This design was run with a modified .lib file in place of the original IHP SG13G2 PDK's. Gate delays, capacitances and power were changed (see the excerpt below), so these are not the results of the original IHP SG13G2. The PDK's .lef, .gds and wire RC files are unchanged.

==> config.mk <==
export PLATFORM = ihp-sg13g2
export DESIGN_NAME = alu_arbiter
export DESIGN_NICKNAME = d
export VERILOG_FILES = /design/src/rtl/alu_pkg.sv /design/src/rtl/alu.sv /design/src/rtl/alu_arbiter_rr_pick.sv /design/src/rtl/alu_arbiter.sv
export SDC_FILE = /design/constraint.sdc
export NUM_CORES = 1
export LEC_CHECK = 0
export BUFFER_PORTS_ARGS = -buffer_cell sg13g2_buf_2
export CAP_MARGIN = 20
export CORE_MARGIN = 25
export CORE_UTILIZATION = 59
export DETAILED_ROUTE_END_ITERATION = 7
export LIB_FILES = /design/modified/sg13g2_stdcell_typ_1p20V_25C.lib
export PLACE_DENSITY = 0.8
export SYNTH_ARGS = -nofsm -noshare
export SYNTH_HDL_FRONTEND = slang
export SYNTH_SLANG_ARGS = --single-unit
==> constraint.sdc <==
create_clock -name clk -period 2.1 [get_ports clk]
set_input_delay 0.315 -clock clk [delete_from_list [all_inputs] [get_ports clk]]
set_output_delay 0.315 -clock clk [all_outputs]
set_load 0.01 [all_outputs]
==> src/rtl/alu_pkg.sv <==
// Shared types and constants for the ALU and the ALU arbiter.
//   alu_op_t    : 2-bit ALU operation code (ADD/SUB/AND/OR)
//   arb_state_t : arbiter FSM state (IDLE/EXEC/RESP)
//   ALU_W       : datapath width of the shared ALU
package alu_pkg;

    localparam int unsigned ALU_W = 16;

    typedef enum logic [1:0] {
        OP_ADD = 2'd0,
        OP_SUB = 2'd1,
        OP_AND = 2'd2,
        OP_OR  = 2'd3
    } alu_op_t;

    typedef enum logic [1:0] {
        IDLE = 2'd0,
        EXEC = 2'd1,
        RESP = 2'd2
    } arb_state_t;

endpackage

==> src/rtl/alu.sv <==
// Combinational 16-bit ALU shared by the issue-side requesters.
// Ports:
//   A, B     : operands
//   ALU_Sel  : operation select (alu_op_t)
//   ALU_Out  : result, modulo 2^ALU_W (carry/borrow discarded)
module alu
    import alu_pkg::*;
(
    input  logic [ALU_W-1:0] A,
    input  logic [ALU_W-1:0] B,
    input  alu_op_t          ALU_Sel,
    output logic [ALU_W-1:0] ALU_Out
);

    always_comb begin
        ALU_Out = '0;
        case (ALU_Sel)
            OP_ADD:  ALU_Out = A + B;
            OP_SUB:  ALU_Out = A - B;
            OP_AND:  ALU_Out = A & B;
            OP_OR:   ALU_Out = A | B;
            default: ALU_Out = '0;
        endcase
    end

endmodule

==> src/rtl/alu_arbiter_rr_pick.sv <==
// Combinational round-robin picker.
// Ports:
//   req        : request vector, one bit per requester
//   last_grant : index of the most recently granted requester
//   grant      : one-hot grant (zero when no request)
//   idx        : binary index of the granted requester
//   found      : at least one request present
// The search starts one past last_grant and wraps modulo NREQ, so the
// previous winner has the lowest priority on the next pick.
module rr_pick #(
    parameter int unsigned NREQ = 2,
    parameter int unsigned IDXW = 1
) (
    input  logic [NREQ-1:0] req,
    input  logic [IDXW-1:0] last_grant,
    output logic [NREQ-1:0] grant,
    output logic [IDXW-1:0] idx,
    output logic            found
);

    always_comb begin
        int unsigned cand;
        cand  = 0;
        grant = '0;
        idx   = '0;
        found = 1'b0;
        for (int unsigned k = 1; k <= NREQ; k++) begin
            cand = (32'(last_grant) + k) % NREQ;
            if (!found && req[cand]) begin
                found       = 1'b1;
                idx         = IDXW'(cand);
                grant[cand] = 1'b1;
            end
        end
    end

endmodule

==> src/rtl/alu_arbiter.sv <==
// Round-robin arbiter sharing one ALU between NREQ requesters.
// Ports:
//   clk, rst_n : clock (rising edge), synchronous active-low reset
//   req_valid  : per-requester request present
//   req_ready  : per-requester request accepted (IDLE only, at most one bit)
//   req_a/b    : packed operands, requester i at [i*W +: W]
//   req_op     : packed op codes, requester i at [i*2 +: 2]
//   rsp_valid  : result valid to the granted requester (one-hot or zero)
//   rsp_ready  : requester accepts the result (only the winner's bit counts)
//   rsp_data   : shared result bus, qualified by rsp_valid
//   busy       : FSM is in EXEC or RESP
//   op_count   : completed responses, wraps at 16 bits
module alu_arbiter
    import alu_pkg::*;
#(
    parameter int unsigned NREQ = 2,
    parameter int unsigned W    = ALU_W
) (
    input  logic              clk,
    input  logic              rst_n,
    input  logic [NREQ-1:0]   req_valid,
    output logic [NREQ-1:0]   req_ready,
    input  logic [NREQ*W-1:0] req_a,
    input  logic [NREQ*W-1:0] req_b,
    input  logic [NREQ*2-1:0] req_op,
    output logic [NREQ-1:0]   rsp_valid,
    input  logic [NREQ-1:0]   rsp_ready,
    output logic [W-1:0]      rsp_data,
    output logic              busy,
    output logic [15:0]       op_count
);

    localparam int unsigned     IDXW    = (NREQ > 1) ? $clog2(NREQ) : 1;
    localparam logic [NREQ-1:0] ONE_LSB = NREQ'(1);

    arb_state_t      state;
    logic [IDXW-1:0] last_grant;
    logic [IDXW-1:0] cap_idx;
    logic [W-1:0]    cap_a;
    logic [W-1:0]    cap_b;
    alu_op_t         cap_op;

    logic [NREQ-1:0] pick_grant;
    logic [IDXW-1:0] pick_idx;
    logic            pick_found;
    logic [W-1:0]    alu_out;

    rr_pick #(
        .NREQ (NREQ),
        .IDXW (IDXW)
    ) u_pick (
        .req        (req_valid),
        .last_grant (last_grant),
        .grant      (pick_grant),
        .idx        (pick_idx),
        .found      (pick_found)
    );

    // ALU inputs come only from the capture registers, so they change
    // solely on a request handshake.
    alu u_alu (
        .A       (cap_a),
        .B       (cap_b),
        .ALU_Sel (cap_op),
        .ALU_Out (alu_out)
    );

    always_comb begin
        req_ready = '0;
        if (state == IDLE) begin
            req_ready = pick_grant;
        end
    end

    always_ff @(posedge clk) begin
        if (!rst_n) begin
            state      <= IDLE;
            last_grant <= IDXW'(NREQ - 1);
            cap_idx    <= '0;
            cap_a      <= '0;
            cap_b      <= '0;
            cap_op     <= OP_ADD;
            rsp_valid  <= '0;
            rsp_data   <= '0;
            busy       <= 1'b0;
            op_count   <= '0;
        end else begin
            case (state)
                IDLE: begin
                    if (pick_found) begin
                        cap_a      <= req_a[pick_idx*W +: W];
                        cap_b      <= req_b[pick_idx*W +: W];
                        cap_op     <= alu_op_t'(req_op[pick_idx*2 +: 2]);
                        cap_idx    <= pick_idx;
                        last_grant <= pick_idx;
                        busy       <= 1'b1;
                        state      <= EXEC;
                    end
                end
                EXEC: begin
                    rsp_data  <= alu_out;
                    rsp_valid <= ONE_LSB << cap_idx;
                    state     <= RESP;
                end
                RESP: begin
                    if (rsp_ready[cap_idx]) begin
                        rsp_valid <= '0;
                        op_count  <= op_count + 16'd1;
                        busy      <= 1'b0;
                        state     <= IDLE;
                    end
                end
                default: begin
                    rsp_valid <= '0;
                    busy      <= 1'b0;
                    state     <= IDLE;
                end
            endcase
        end
    end

endmodule

==> ihp-sg13g2_excerpts/config.mk <==
# From ihp-sg13g2/config.mk (excerpt)
# A value set with ?= is a default, which the design's own settings replace.
export DONT_USE_CELLS += \
sg13g2_lgcp_1 \
sg13g2_sighold \
sg13g2_slgcp_1 \
sg13g2_dfrbp_2
export MIN_ROUTING_LAYER    ?= Metal2
export MAX_ROUTING_LAYER    ?= Metal5
==> ihp-sg13g2_excerpts/tech.lef <==
# From ihp-sg13g2/lef/sg13g2_tech.lef (excerpt)
LAYER Metal2
  TYPE ROUTING ;
  DIRECTION VERTICAL ;
  PITCH 0.48 ;
  WIDTH 0.20 ;
END Metal2
LAYER Metal3
  TYPE ROUTING ;
  DIRECTION HORIZONTAL ;
  PITCH 0.42 ;
  WIDTH 0.20 ;
END Metal3
LAYER Metal4
  TYPE ROUTING ;
  DIRECTION VERTICAL ;
  PITCH 0.48 ;
  WIDTH 0.20 ;
END Metal4
LAYER Metal5
  TYPE ROUTING ;
  DIRECTION HORIZONTAL ;
  PITCH 0.42 ;
  WIDTH 0.20 ;
END Metal5
# From ihp-sg13g2/lef/sg13g2_stdcell.lef (excerpt)
SITE CoreSite
  CLASS CORE ;
  SIZE 0.48 BY 3.78 ;
END CoreSite
==> ihp-sg13g2_excerpts/setRC.tcl <==
# From ihp-sg13g2/setRC.tcl (excerpt)
# Resistance in kohm and capacitance in pF, per um of wire. Final timing uses extracted values instead.
set_layer_rc -layer Metal2 -resistance 2.53519E-03 -capacitance 1.69121E-04
set_layer_rc -layer Metal3 -resistance 1.54329E-03 -capacitance 1.82832E-04
set_layer_rc -layer Metal4 -resistance 6.31424E-04 -capacitance 1.66454E-04
set_layer_rc -layer Metal5 -resistance 6.84051E-04 -capacitance 8.57431E-05
set_wire_rc -signal -resistance 2.07259E-03 -capacitance 1.73072E-04
set_wire_rc -clock -resistance 2.48603E-03 -capacitance 1.44812E-04
==> ihp-sg13g2_excerpts/modified/cells.lib <==
/* Modified .lib (not the original IHP SG13G2 values) */
/* An excerpt, not the whole library; the values are the modified ones that the flow read. Cells:
   for some kinds of gate, the type with the most total area after synthesis. Some cells of the
   worst setup path after synthesis are included. Some of that path's arcs have their delay table,
   with only the index points near the path's slews and loads. Of an arc's conditions, only those
   that set its delay on the path are kept. Further tables are examples, with their first few index
   points only. Other cells, attributes and tables are omitted. */
/* /design/modified/sg13g2_stdcell_typ_1p20V_25C.lib (modified) */
library (sg13g2_stdcell_typ_1p20V_25C) {
  delay_model : table_lookup;
  capacitive_load_unit (1,pf);
  leakage_power_unit : "1pW";
  time_unit : "1ns";
  voltage_unit : "1V";
  input_threshold_pct_fall : 50;
  input_threshold_pct_rise : 50;
  nom_voltage : 1.2;
  output_threshold_pct_fall : 50;
  output_threshold_pct_rise : 50;
  slew_lower_threshold_pct_fall : 20;
  slew_lower_threshold_pct_rise : 20;
  slew_upper_threshold_pct_fall : 80;
  slew_upper_threshold_pct_rise : 80;
  power_lut_template (POWER_7x7ds1) {
    variable_1 : input_transition_time;
    variable_2 : total_output_net_capacitance;
  }
  lu_table_template (TIMING_DELAY_7x7ds1) {
    variable_1 : input_net_transition;
    variable_2 : total_output_net_capacitance;
  }
  power_lut_template (passive_POWER_7x1ds1) {
    variable_1 : input_transition_time;
  }
  cell (sg13g2_a21oi_1) {
    area : 9.072;
    cell_leakage_power : 132.793;
    pin (Y) {
      direction : "output";
      function : "!((A1*A2)+B1)";
      timing () {
        related_pin : "A2";
        timing_sense : negative_unate;
        timing_type : combinational;
        cell_fall (TIMING_DELAY_7x7ds1) {
          index_1 ("0.0186, 0.0966");
          index_2 ("0.001, 0.0234");
          values ( \
            "0.0279849, 0.0884755", \
            "0.0464161, 0.112373" \
          );
        }
      }
      internal_power () {
        related_pin : "B1";
        rise_power (POWER_7x7ds1) {
          index_1 ("0.0186, 0.0966");
          index_2 ("0.001, 0.0234");
          values ( \
            "0.00160949, 0.00193062", \
            "0.00156683, 0.00175201" \
          );
        }
      }
    }
    pin (A1) {
      direction : "input";
      capacitance : 0.00244128;
    }
    pin (A2) {
      direction : "input";
      capacitance : 0.00247009;
    }
    pin (B1) {
      direction : "input";
      capacitance : 0.00233141;
    }
  }
  cell (sg13g2_and2_1) {
    area : 9.072;
    cell_leakage_power : 162.38;
    pin (X) {
      direction : "output";
      function : "(A*B)";
    }
    pin (A) {
      direction : "input";
      capacitance : 0.0022883;
    }
    pin (B) {
      direction : "input";
      capacitance : 0.00228251;
    }
  }
  cell (sg13g2_and4_1) {
    area : 14.5152;
    pin (X) {
      direction : "output";
      function : "(A*B*C*D)";
      timing () {
        related_pin : "B";
        timing_sense : positive_unate;
        timing_type : combinational;
        cell_rise (TIMING_DELAY_7x7ds1) {
          index_1 ("0.0186, 0.0966");
          index_2 ("0.001, 0.0234, 0.039");
          values ( \
            "0.0803773, 0.132802, 0.161131", \
            "0.098939, 0.151543, 0.180169" \
          );
        }
      }
    }
    pin (A) {
      direction : "input";
      capacitance : 0.00213279;
    }
    pin (B) {
      direction : "input";
      capacitance : 0.00224621;
    }
    pin (C) {
      direction : "input";
      capacitance : 0.00224207;
    }
    pin (D) {
      direction : "input";
      capacitance : 0.00224924;
    }
  }
  cell (sg13g2_buf_8) {
    area : 23.5872;
    cell_leakage_power : 623.421;
    pin (X) {
      direction : "output";
      function : "A";
      timing () {
        related_pin : "A";
        timing_sense : positive_unate;
        timing_type : combinational;
        cell_fall (TIMING_DELAY_7x7ds1) {
          index_1 ("0.0186, 0.0966, 0.174");
          index_2 ("0.001, 0.1872, 0.312");
          values ( \
            "0.0699753, 0.142728, 0.182375", \
            "0.11122, 0.185316, 0.225029", \
            "0.13868, 0.215178, 0.254908" \
          );
        }
      }
    }
    pin (A) {
      direction : "input";
      capacitance : 0.00805183;
    }
  }
  cell (sg13g2_dfrbpq_1) {
    area : 48.9888;
    cell_leakage_power : 530.937;
    pin (Q) {
      direction : "output";
      function : "IQ";
      timing () {
        related_pin : "CLK";
        timing_sense : non_unate;
        timing_type : rising_edge;
        cell_fall (TIMING_DELAY_7x7ds1) {
          index_1 ("0.0186, 0.0966");
          index_2 ("0.001, 0.0234, 0.039");
          values ( \
            "0.109542, 0.148474, 0.173049", \
            "0.136245, 0.175266, 0.199938" \
          );
        }
      }
    }
    pin (CLK) {
      direction : "input";
      capacitance : 0.00243732;
      internal_power () {
        rise_power (passive_POWER_7x1ds1) {
          index_1 ("0.0186, 0.0966, 0.174");
          values ( \
            "0.00751182, 0.00724914, 0.00726709" \
          );
        }
      }
    }
    pin (D) {
      direction : "input";
      capacitance : 0.00124927;
    }
    pin (RESET_B) {
      direction : "input";
      capacitance : 0.00447626;
    }
    ff (IQ,IQN) {
      clear : "RESET_B'";
      clocked_on : "CLK";
      next_state : "D";
    }
  }
  cell (sg13g2_inv_1) {
    area : 5.4432;
    cell_leakage_power : 60.4831;
    pin (Y) {
      direction : "output";
      function : "!(A)";
      timing () {
        related_pin : "A";
        timing_sense : negative_unate;
        timing_type : combinational;
        cell_rise (TIMING_DELAY_7x7ds1) {
          index_1 ("0.0186, 0.0966, 0.174");
          index_2 ("0.001, 0.0234, 0.039");
          values ( \
            "0.0236494, 0.0976314, 0.147358", \
            "0.0458084, 0.146486, 0.198193", \
            "0.0568782, 0.185185, 0.242923" \
          );
        }
      }
    }
    pin (A) {
      direction : "input";
      capacitance : 0.00232263;
    }
  }
  cell (sg13g2_mux2_1) {
    area : 18.144;
    cell_leakage_power : 229.095;
    pin (X) {
      direction : "output";
      function : "(!S*A0)+(S*A1)";
      timing () {
        related_pin : "A0";
        timing_sense : positive_unate;
        timing_type : combinational;
        cell_rise (TIMING_DELAY_7x7ds1) {
          index_1 ("0.0186, 0.0966, 0.174");
          index_2 ("0.001, 0.0234");
          values ( \
            "0.0474351, 0.0898365", \
            "0.068758, 0.111359", \
            "0.083268, 0.126405" \
          );
        }
      }
    }
    pin (A0) {
      direction : "input";
      capacitance : 0.00236347;
    }
    pin (A1) {
      direction : "input";
      capacitance : 0.00245192;
    }
    pin (S) {
      direction : "input";
      capacitance : 0.00429276;
    }
  }
  cell (sg13g2_nand2_1) {
    area : 7.2576;
    cell_leakage_power : 79.6207;
    pin (Y) {
      direction : "output";
      function : "!(A*B)";
      timing () {
        related_pin : "A";
        timing_sense : negative_unate;
        timing_type : combinational;
        cell_rise (TIMING_DELAY_7x7ds1) {
          index_1 ("0.0186, 0.0966, 0.174");
          index_2 ("0.001, 0.0234");
          values ( \
            "0.0161298, 0.0616708", \
            "0.031031, 0.0919542", \
            "0.0384673, 0.115949" \
          );
        }
      }
    }
    pin (A) {
      direction : "input";
      capacitance : 0.0023376;
    }
    pin (B) {
      direction : "input";
      capacitance : 0.00241228;
    }
  }
  cell (sg13g2_nor2_1) {
    area : 7.2576;
    cell_leakage_power : 122.727;
    pin (Y) {
      direction : "output";
      function : "!(A+B)";
      internal_power () {
        related_pin : "B";
        rise_power (POWER_7x7ds1) {
          index_1 ("0.0186, 0.0966");
          index_2 ("0.001, 0.0234");
          values ( \
            "0.00165321, 0.00196243", \
            "0.00159147, 0.00177497" \
          );
        }
      }
    }
    pin (A) {
      direction : "input";
      capacitance : 0.0022197;
    }
    pin (B) {
      direction : "input";
      capacitance : 0.00213091;
    }
  }
  cell (sg13g2_nor4_2) {
    area : 21.7728;
    pin (Y) {
      direction : "output";
      function : "!(A+B+C+D)";
      timing () {
        related_pin : "B";
        timing_sense : negative_unate;
        timing_type : combinational;
        cell_rise (TIMING_DELAY_7x7ds1) {
          index_1 ("0.0186, 0.0966");
          index_2 ("0.001, 0.0468");
          values ( \
            "0.11917, 0.426954", \
            "0.147585, 0.456857" \
          );
        }
      }
    }
    pin (A) {
      direction : "input";
      capacitance : 0.00420398;
    }
    pin (B) {
      direction : "input";
      capacitance : 0.00417353;
    }
    pin (C) {
      direction : "input";
      capacitance : 0.0041406;
    }
    pin (D) {
      direction : "input";
      capacitance : 0.0040398;
    }
  }
  cell (sg13g2_o21ai_1) {
    area : 9.072;
    cell_leakage_power : 157.034;
    pin (Y) {
      direction : "output";
      function : "!((A1+A2)*B1)";
      timing () {
        related_pin : "A1";
        timing_sense : negative_unate;
        timing_type : combinational;
        cell_rise (TIMING_DELAY_7x7ds1) {
          index_1 ("0.0186, 0.0966");
          index_2 ("0.001, 0.0234, 0.039");
          values ( \
            "0.043447, 0.145358, 0.21514", \
            "0.0619764, 0.166421, 0.236387" \
          );
        }
      }
    }
    pin (A1) {
      direction : "input";
      capacitance : 0.00343898;
    }
    pin (A2) {
      direction : "input";
      capacitance : 0.00340741;
    }
    pin (B1) {
      direction : "input";
      capacitance : 0.00327382;
    }
  }
  cell (sg13g2_or4_1) {
    area : 14.5152;
    cell_leakage_power : 105.493;
    pin (X) {
      direction : "output";
      function : "(A+B+C+D)";
      timing () {
        related_pin : "A";
        timing_sense : positive_unate;
        timing_type : combinational;
        cell_rise (TIMING_DELAY_7x7ds1) {
          index_1 ("0.0186, 0.0966");
          index_2 ("0.001, 0.0234, 0.039");
          values ( \
            "0.0398545, 0.0809427, 0.107012", \
            "0.0652717, 0.10627, 0.132348" \
          );
        }
      }
    }
    pin (A) {
      direction : "input";
      capacitance : 0.00243258;
    }
    pin (B) {
      direction : "input";
      capacitance : 0.00234732;
    }
    pin (C) {
      direction : "input";
      capacitance : 0.00231653;
    }
    pin (D) {
      direction : "input";
      capacitance : 0.00223935;
    }
  }
  cell (sg13g2_tiehi) {
    area : 7.2576;
    cell_leakage_power : 48.7755;
    pin (L_HI) {
      direction : "output";
      function : "1";
    }
  }
  cell (sg13g2_xnor2_1) {
    area : 14.5152;
    cell_leakage_power : 284.36;
    pin (Y) {
      direction : "output";
      function : "!(A^B)";
      timing () {
        related_pin : "B";
        timing_sense : positive_unate;
        timing_type : combinational;
        when : "A";
        cell_fall (TIMING_DELAY_7x7ds1) {
          index_1 ("0.0186, 0.0966, 0.174");
          index_2 ("0.001, 0.0234");
          values ( \
            "0.0546743, 0.124024", \
            "0.0790081, 0.150192", \
            "0.0948085, 0.166872" \
          );
        }
      }
    }
    pin (A) {
      direction : "input";
      capacitance : 0.00466609;
    }
    pin (B) {
      direction : "input";
      capacitance : 0.0042233;
    }
  }
}
# results with the modified .lib
==> Word-level counts from Yosys, hierarchy flattened <==
Index checks and enable logic that the tools add are counted.
{ "totals": {"output_inout_bits": 37, "reg_bits": 73, "wordCells": 72, "inputBits": 74} }
{ "op_classes": {"magnitude_cmp": 5, "n_mux": 25, "n_reduce_logical": 11, "add_sub_neg": 5, "bitwise": 5, "shifts": 4, "n_eq_ne": 7} }
{ "ops": {"columns": ["cell", "count"], "rows": [
  ["$pmux W16 S4", 1],
  ["$shiftx A32 B6 Y16", 2],
  ["$add A16 B1 Y16 const B", 1],
  ["$add A16 B16 Y16", 1],
  ["$and A16 B16 Y16", 1],
  ["$or A16 B16 Y16", 1],
  ["$sub A16 B16 Y16", 1],
  ["$mux W1", 14],
  ["$pmux W2 S3", 2],
  ["$mux W2", 5],
  ["$reduce_and A2 Y1", 4],
  ["$eq A2 B2 Y1 const B", 3],
  ["$lt A1 B2 Y1 const B", 3],
  ["$eq A2 B1 Y1 const B", 2],
  ["$logic_not A2 Y1", 2],
  ["$ne A2 B2 Y1 const B", 2],
  ["$shiftx A4 B3 Y2", 1],
  ["$logic_and A1 B1 Y1", 3],
  ["$pmux W1 S3", 1],
  ["$reduce_and A3 Y1", 1],
  ["$add A1 B1 Y1 const B", 2],
  ["$demux W1 S1", 2],
  ["$ge A1 B1 Y1 const B", 2],
  ["$not A1 Y1", 2],
  ["3 further kinds", 3]
]} }

==> Longest topological paths before layout <==
{ "logic_depth": {"word_depth": 9, "ltp_mapped": 18, "mapped_depth_nobuf": 11} }

==> Cells and area by module <==
Synthesis repeated with hierarchy kept, for this count alone.
{ "unflattened": {"cells_unflattened": 882, "area_unflattened_um2": 11627.8} }
{ "by_module_without_submodules": {"columns": ["mod", "area_per_inst_um2", "instances", "cells_per_inst", "seq_area_each_um2"], "rows": [
  ["alu_arbiter", 6731.4, 1, 389, 3576.2],
  ["alu", 4847.4, 1, 487, 0.0],
  ["rr_pick", 49.0, 1, 6, 0.0]
]} }

==> Least setup slack after synthesis <==
Ideal clock, no wire load.
{ "synth_timing": {"path_kind": "register to register", "startpoint": "reg cap_b[1]", "endpoint": "reg rsp_data[11]", "arrival_time_ns": 1.503, "period_less_slack_ns": 1.590, "stages_incl_launch_ff": 16, "required_time_ns": 2.013, "n_path_buf": 4, "slack_ns": 0.510, "cell_sequence": "dfrbpq_1 buf_16 nor4_2 buf_8 a21oi_2 xnor2_1 nor4_2 a221oi_1 buf_8 and2_2 a21o_1 buf_8 and4_1 nor4_2 and4_1 a21oi_1"} }
{ "synth_via": {"elab_chain_len": 2} }
{ "synth_rtl": {"columns": ["element", "line", "rtl"], "rows": [
  ["start: declaration", "alu_arbiter.sv:40", "logic [W-1:0] cap_b;"],
  ["start signal: assignment", "alu_arbiter.sv:92", "cap_b <= req_b[pick_idx*W +: W];"],
  ["$sub A16 B16 Y16 / $add A16 B16 Y16 (equally long branches)", "alu.sv:19, alu.sv:18", null],
  ["$pmux W16 S4 (*)", "alu.sv:17", "case (ALU_Sel)"],
  ["end signal: assignment", "alu_arbiter.sv:101", "rsp_data <= alu_out;"],
  ["end: declaration", "alu_arbiter.sv:28", "output logic [W-1:0] rsp_data,"]
]} }
Every way passes the cells marked *; elsewhere a longest branch is shown, timed or not.
A chain may end at the register's enable or synchronous reset.

==> Final worst setup path <==
{ "layout_timing": {"startpoint": "reg cap_b[5]", "endpoint": "reg rsp_data[11]"} }
Same word-level chain as after synthesis.

==> Use of the excerpt's cells after synthesis <==
{ "synth_cells_by_type": {"columns": ["cell", "count", "total_area_um2"], "rows": [
  ["dfrbpq_1", 73, 3576.2],
  ["a21oi_1", 84, 762.0],
  ["nor2_1", 105, 762.0],
  ["o21ai_1", 73, 662.3],
  ["mux2_1", 33, 598.8],
  ["buf_8", 20, 471.7],
  ["xnor2_1", 27, 391.9],
  ["and2_1", 42, 381.0],
  ["nand2_1", 47, 341.1],
  ["inv_1", 27, 147.0],
  ["and4_1", 8, 116.1],
  ["or4_1", 5, 72.6],
  ["nor4_2", 3, 65.3],
  ["tiehi", 1, 7.3],
  ["other types (28)", 292, 3047.6],
  ["total", 840, 11402.9]
]} }

==> Slew, load and delay along the worst setup path after synthesis <==
Ideal clock, no wire load.
{ "synth_path_start": {"path_kind": "register to register", "launch_clk_at_ns": 0.0000} }
{ "synth_arcs": {"columns": ["cell", "pins", "edges", "in_slew_ns", "fanout", "load_pF", "cell_delay_ns"], "rows": [
  ["dfrbpq_1", "CLK to Q", "rise to fall", 0.0000, 4, 0.0239, 0.1429],
  ["buf_16", "A to X", "fall to fall", 0.0570, 10, 0.0240, 0.0949],
  ["nor4_2", "B to Y", "fall to rise", 0.0242, 3, 0.0125, 0.1986],
  ["buf_8", "A to X", "rise to rise", 0.1857, 10, 0.0279, 0.1465],
  ["a21oi_2", "A1 to Y", "rise to fall", 0.0389, 1, 0.0042, 0.0322],
  ["xnor2_1", "B to Y", "fall to fall", 0.0255, 4, 0.0109, 0.0877],
  ["nor4_2", "C to Y", "fall to rise", 0.0637, 1, 0.0024, 0.1271],
  ["a221oi_1", "C1 to Y", "rise to fall", 0.0969, 1, 0.0079, 0.0466],
  ["buf_8", "A to X", "fall to fall", 0.0627, 9, 0.0224, 0.1017],
  ["and2_2", "B to X", "fall to fall", 0.0282, 3, 0.0071, 0.0555],
  ["a21o_1", "A2 to X", "fall to fall", 0.0175, 1, 0.0079, 0.0768],
  ["buf_8", "A to X", "fall to fall", 0.0267, 7, 0.0166, 0.0804],
  ["and4_1", "A to X", "fall to fall", 0.0246, 1, 0.0042, 0.0470],
  ["nor4_2", "A to Y", "fall to rise", 0.0176, 1, 0.0023, 0.1328],
  ["and4_1", "B to X", "rise to rise", 0.0946, 1, 0.0025, 0.1020],
  ["a21oi_1", "A2 to Y", "rise to fall", 0.0237, 1, 0.0013, 0.0299]
]} }
{ "synth_path_end": {"arrival_time_ns": 1.5025, "required_time_ns": 2.0130, "slack_ns": 0.5104} }

# results with the modified .lib
==> flow_summary.json <==
{
  "cts_tree": "built",
  "drt_iter0_drc": 407,
  "final_common_cell": "buf_2",
  "place_inst": 1015,
  "pwr-share-comb_pct": 36.1,
  "place.gp.congestion": 0.556,
  "grt_pass1_vias": 6311,
  "drive_gt1_share_pct": 14.8,
  "num_io_pins": 111,
  "finalClockSkew_ns": 0.00963,
  "use_metal3_pct": 15.3,
  "path_class": "flip-flop to flip-flop",
  "reg2reg_slack_ns": 0.39,
  "n_antenna_cell": 0,
  "register_area_sq_mm": 0.00358,
  "rows": 36,
  "cp_max_fo": 7,
  "cellLeakagePower_nw": 395,
  "cts_setup_buffers": 0,
  "htreeDepth": 4,
  "port_buffers": 110,
  "vias_per_cell": 6.07,
  "finalWirelength_mm": 24.8,
  "clk_latency_ns": 0.37,
  "ir_worst_vdd_uv": 8910,
  "grtUsageTotal_pct": 9.35,
  "grt_use_metal2_pct": 22.9,
  "die_area_sq_mm": 0.0357,
  "power_density_mw_per_mm2": 264,
  "finalHoldViolCount": 0,
  "synth_seq_cells": 73,
  "rsz0062_at_grt": "no",
  "avgRoutedWirePerCell_um": 23.9,
  "yosys_warnings": 1,
  "hpwl_mm": 20.1,
  "setup_tns_ns": 0,
  "hold_path_class": "input pin to flip-flop",
  "start_util_pct": 60.6,
  "ys.flop_type": "dfrbpq_1",
  "core_sq_mm": 0.0188,
  "violations": "fanout limit",
  "die_w_um": 189,
  "cts.repair.resized": 0,
  "busiest_layer": "Metal2",
  "chipHeight_um": 189,
  "num-fill-cells": 1034,
  "design_area_sq_mm": 0.0129,
  "cts_root_buf": "buf_4",
  "final_nets": 1108,
  "max-cap-violations": 0,
  "avgSynthCellArea_sq_um": 13.6,
  "multiInputGateArea_sq_mm": 0.00663,
  "tightest_slew_ns": 0.353,
  "status": "finished with violations",
  "grt_overflow": 0,
  "final_cells": 1039,
  "arrival_ns": 2.00,
  "clkTransAtPathRegs_ns": 0.04,
  "required_ns": 2.39,
  "setup-violations-final": 0,
  "yosysSeqAreaShare_pct": 31.4,
  "cts_buffer_depth": 2,
  "place_area_sq_mm": 0.0124,
  "final.period_utilization_pct": 81.6,
  "cts_buffers": 17,
  "grt_pass1_wl_mm": 39.7,
  "drv_fanout": 1,
  "clock-sinks": 73,
  "cp-end-kind": "flip-flop",
  "synth_cell_types": 42,
  "grt_max_degree": 17,
  "vias": 6304,
  "period_needed_ns": 1.71,
  "syn2layout_area_growth_pct": 13.1,
  "syn_inst": 840,
  "worst_setup_path_start_kind": "flip-flop",
  "synth_area_sq_mm": 0.0114,
  "grtUsagemetal4_pct": 0.0495,
  "tap_cells": 0,
  "max_freq_mhz": 584,
  "drc": 0,
  "swShare_pct": 36.4,
  "hold_buffers": 0,
  "power_frac_clock_pct": 20.9,
  "antenna_found_initial": 0,
  "p_switching_mw": 1.24,
  "whs_ns": 0.131,
  "final_cell_mix": "120 x buf_2, 105 x nor2_1, 84 x a21oi_1",
  "slew_headroom_pct": 85.9,
  "slew_viol_final": 0,
  "power_frac_seq_pct": 42.9,
  "dr.pass1.iters": 4,
  "p_int_mw": 2.16,
  "ant_nets": 0
}
final cells by class:
| cell class | count | area share [%] |
|---|---|---|
| multi-input cells | 655 | 51.4 |
| flip-flops and latches | 73 | 27.7 |
| repair buffers | 186 | 12.1 |
| tie cells | 73 | 4.11 |
| clock buffers | 24 | 3.53 |
| inverters | 28 | 1.20 |
cell usage after synthesis (15+ instances only):
master      n  area (sq um)
nand2_1    47           341
buf_8      20           472
a21oi_1    84           762
o21ai_1    73           662
nand2b_1   27           245
and2_1     42           381
nor2_1    105           762
a22oi_1    15           163
a21o_1     15           191
nor3_1     44           399
xnor2_1    27           392
inv_1      27           147
mux2_1     33           599
nand3_1    29           263
buf_1      46           334
a221oi_1   19           276
dfrbpq_1   73          3580
state kept, by name, indices dropped and copies added, names as in the netlist:
| name | cells |
|---|---|
| cap_a | 16 |
| cap_b | 16 |
| op_count | 16 |
| rsp_data | 16 |
| cap_op | 2 |
| rsp_valid | 2 |
| state | 2 |
| busy | 1 |
| cap_idx | 1 |
| last_grant | 1 |
critical path, cell delays in order (launching register included):
cell,delay [ns]
dfrbpq_1,0.17
buf_1,0.15
buf_1,0.15
inv_1,0.11
nor4_1,0.17
nor4_1,0.09
a221oi_1,0.09
nand2b_1,0.12
a21oi_2,0.11
o21ai_1,0.12
and4_1,0.07
nor4_2,0.15
and4_1,0.11
a21oi_1,0.03
worst paths after layout:
path	from	cells past startpoint	to
min	rst_n	2	last_grant
max	cap_b[5]	13	rsp_data[11]
max reg2reg	cap_b[5]	13	rsp_data[11]
min reg2reg	rsp_data[10]	2	rsp_data[10]
layer usage:
| layer | wire length (um) | vias up |
|---|---|---|
| Metal1 | - | 3292 |
| Metal2 | 12200 | 2803 |
| Metal3 | 11500 | 209 |
| Metal4 | 1060 | 0 |
| Metal5 | 0 | - |
logic make-up after synthesis:
family / after synthesis / synth area share [%]
compound gates: 208 / 18.3
flops: 73 / 31.4
buf+inv: 111 / 10.5
xor+xnor: 39 / 4.96
simple gates: 375 / 29.6
mux: 33 / 5.25
other cells: 1 / 0.0636
power groups by stage:
stage	registers (mW)	clock network [mW]	logic, mW
2_1_floorplan	1.43	0	0.999
3_3_place_gp	1.47	0	1.17
3_5_place_dp	1.47	0	1.19
4_1_cts	1.46	0.732	1.20
5_1_grt	1.47	0.790	1.39
6_report	1.46	0.712	1.23
metrics by stage:
step | power [mW] | setup slack, ns | util [%]
final | 3.40 | 0.387 | 68.6
after global routing | 3.65 | 0.267 | 68.6
after CTS | 3.39 | 0.419 | 68.6
after detailed placement | 2.66 | 0.430 | 66.1
after global placement | 2.64 | 0.493 | 66.1
after floorplan | 2.43 | 0.510 | -
No activity file was read; power rests on OpenSTA's default activity.
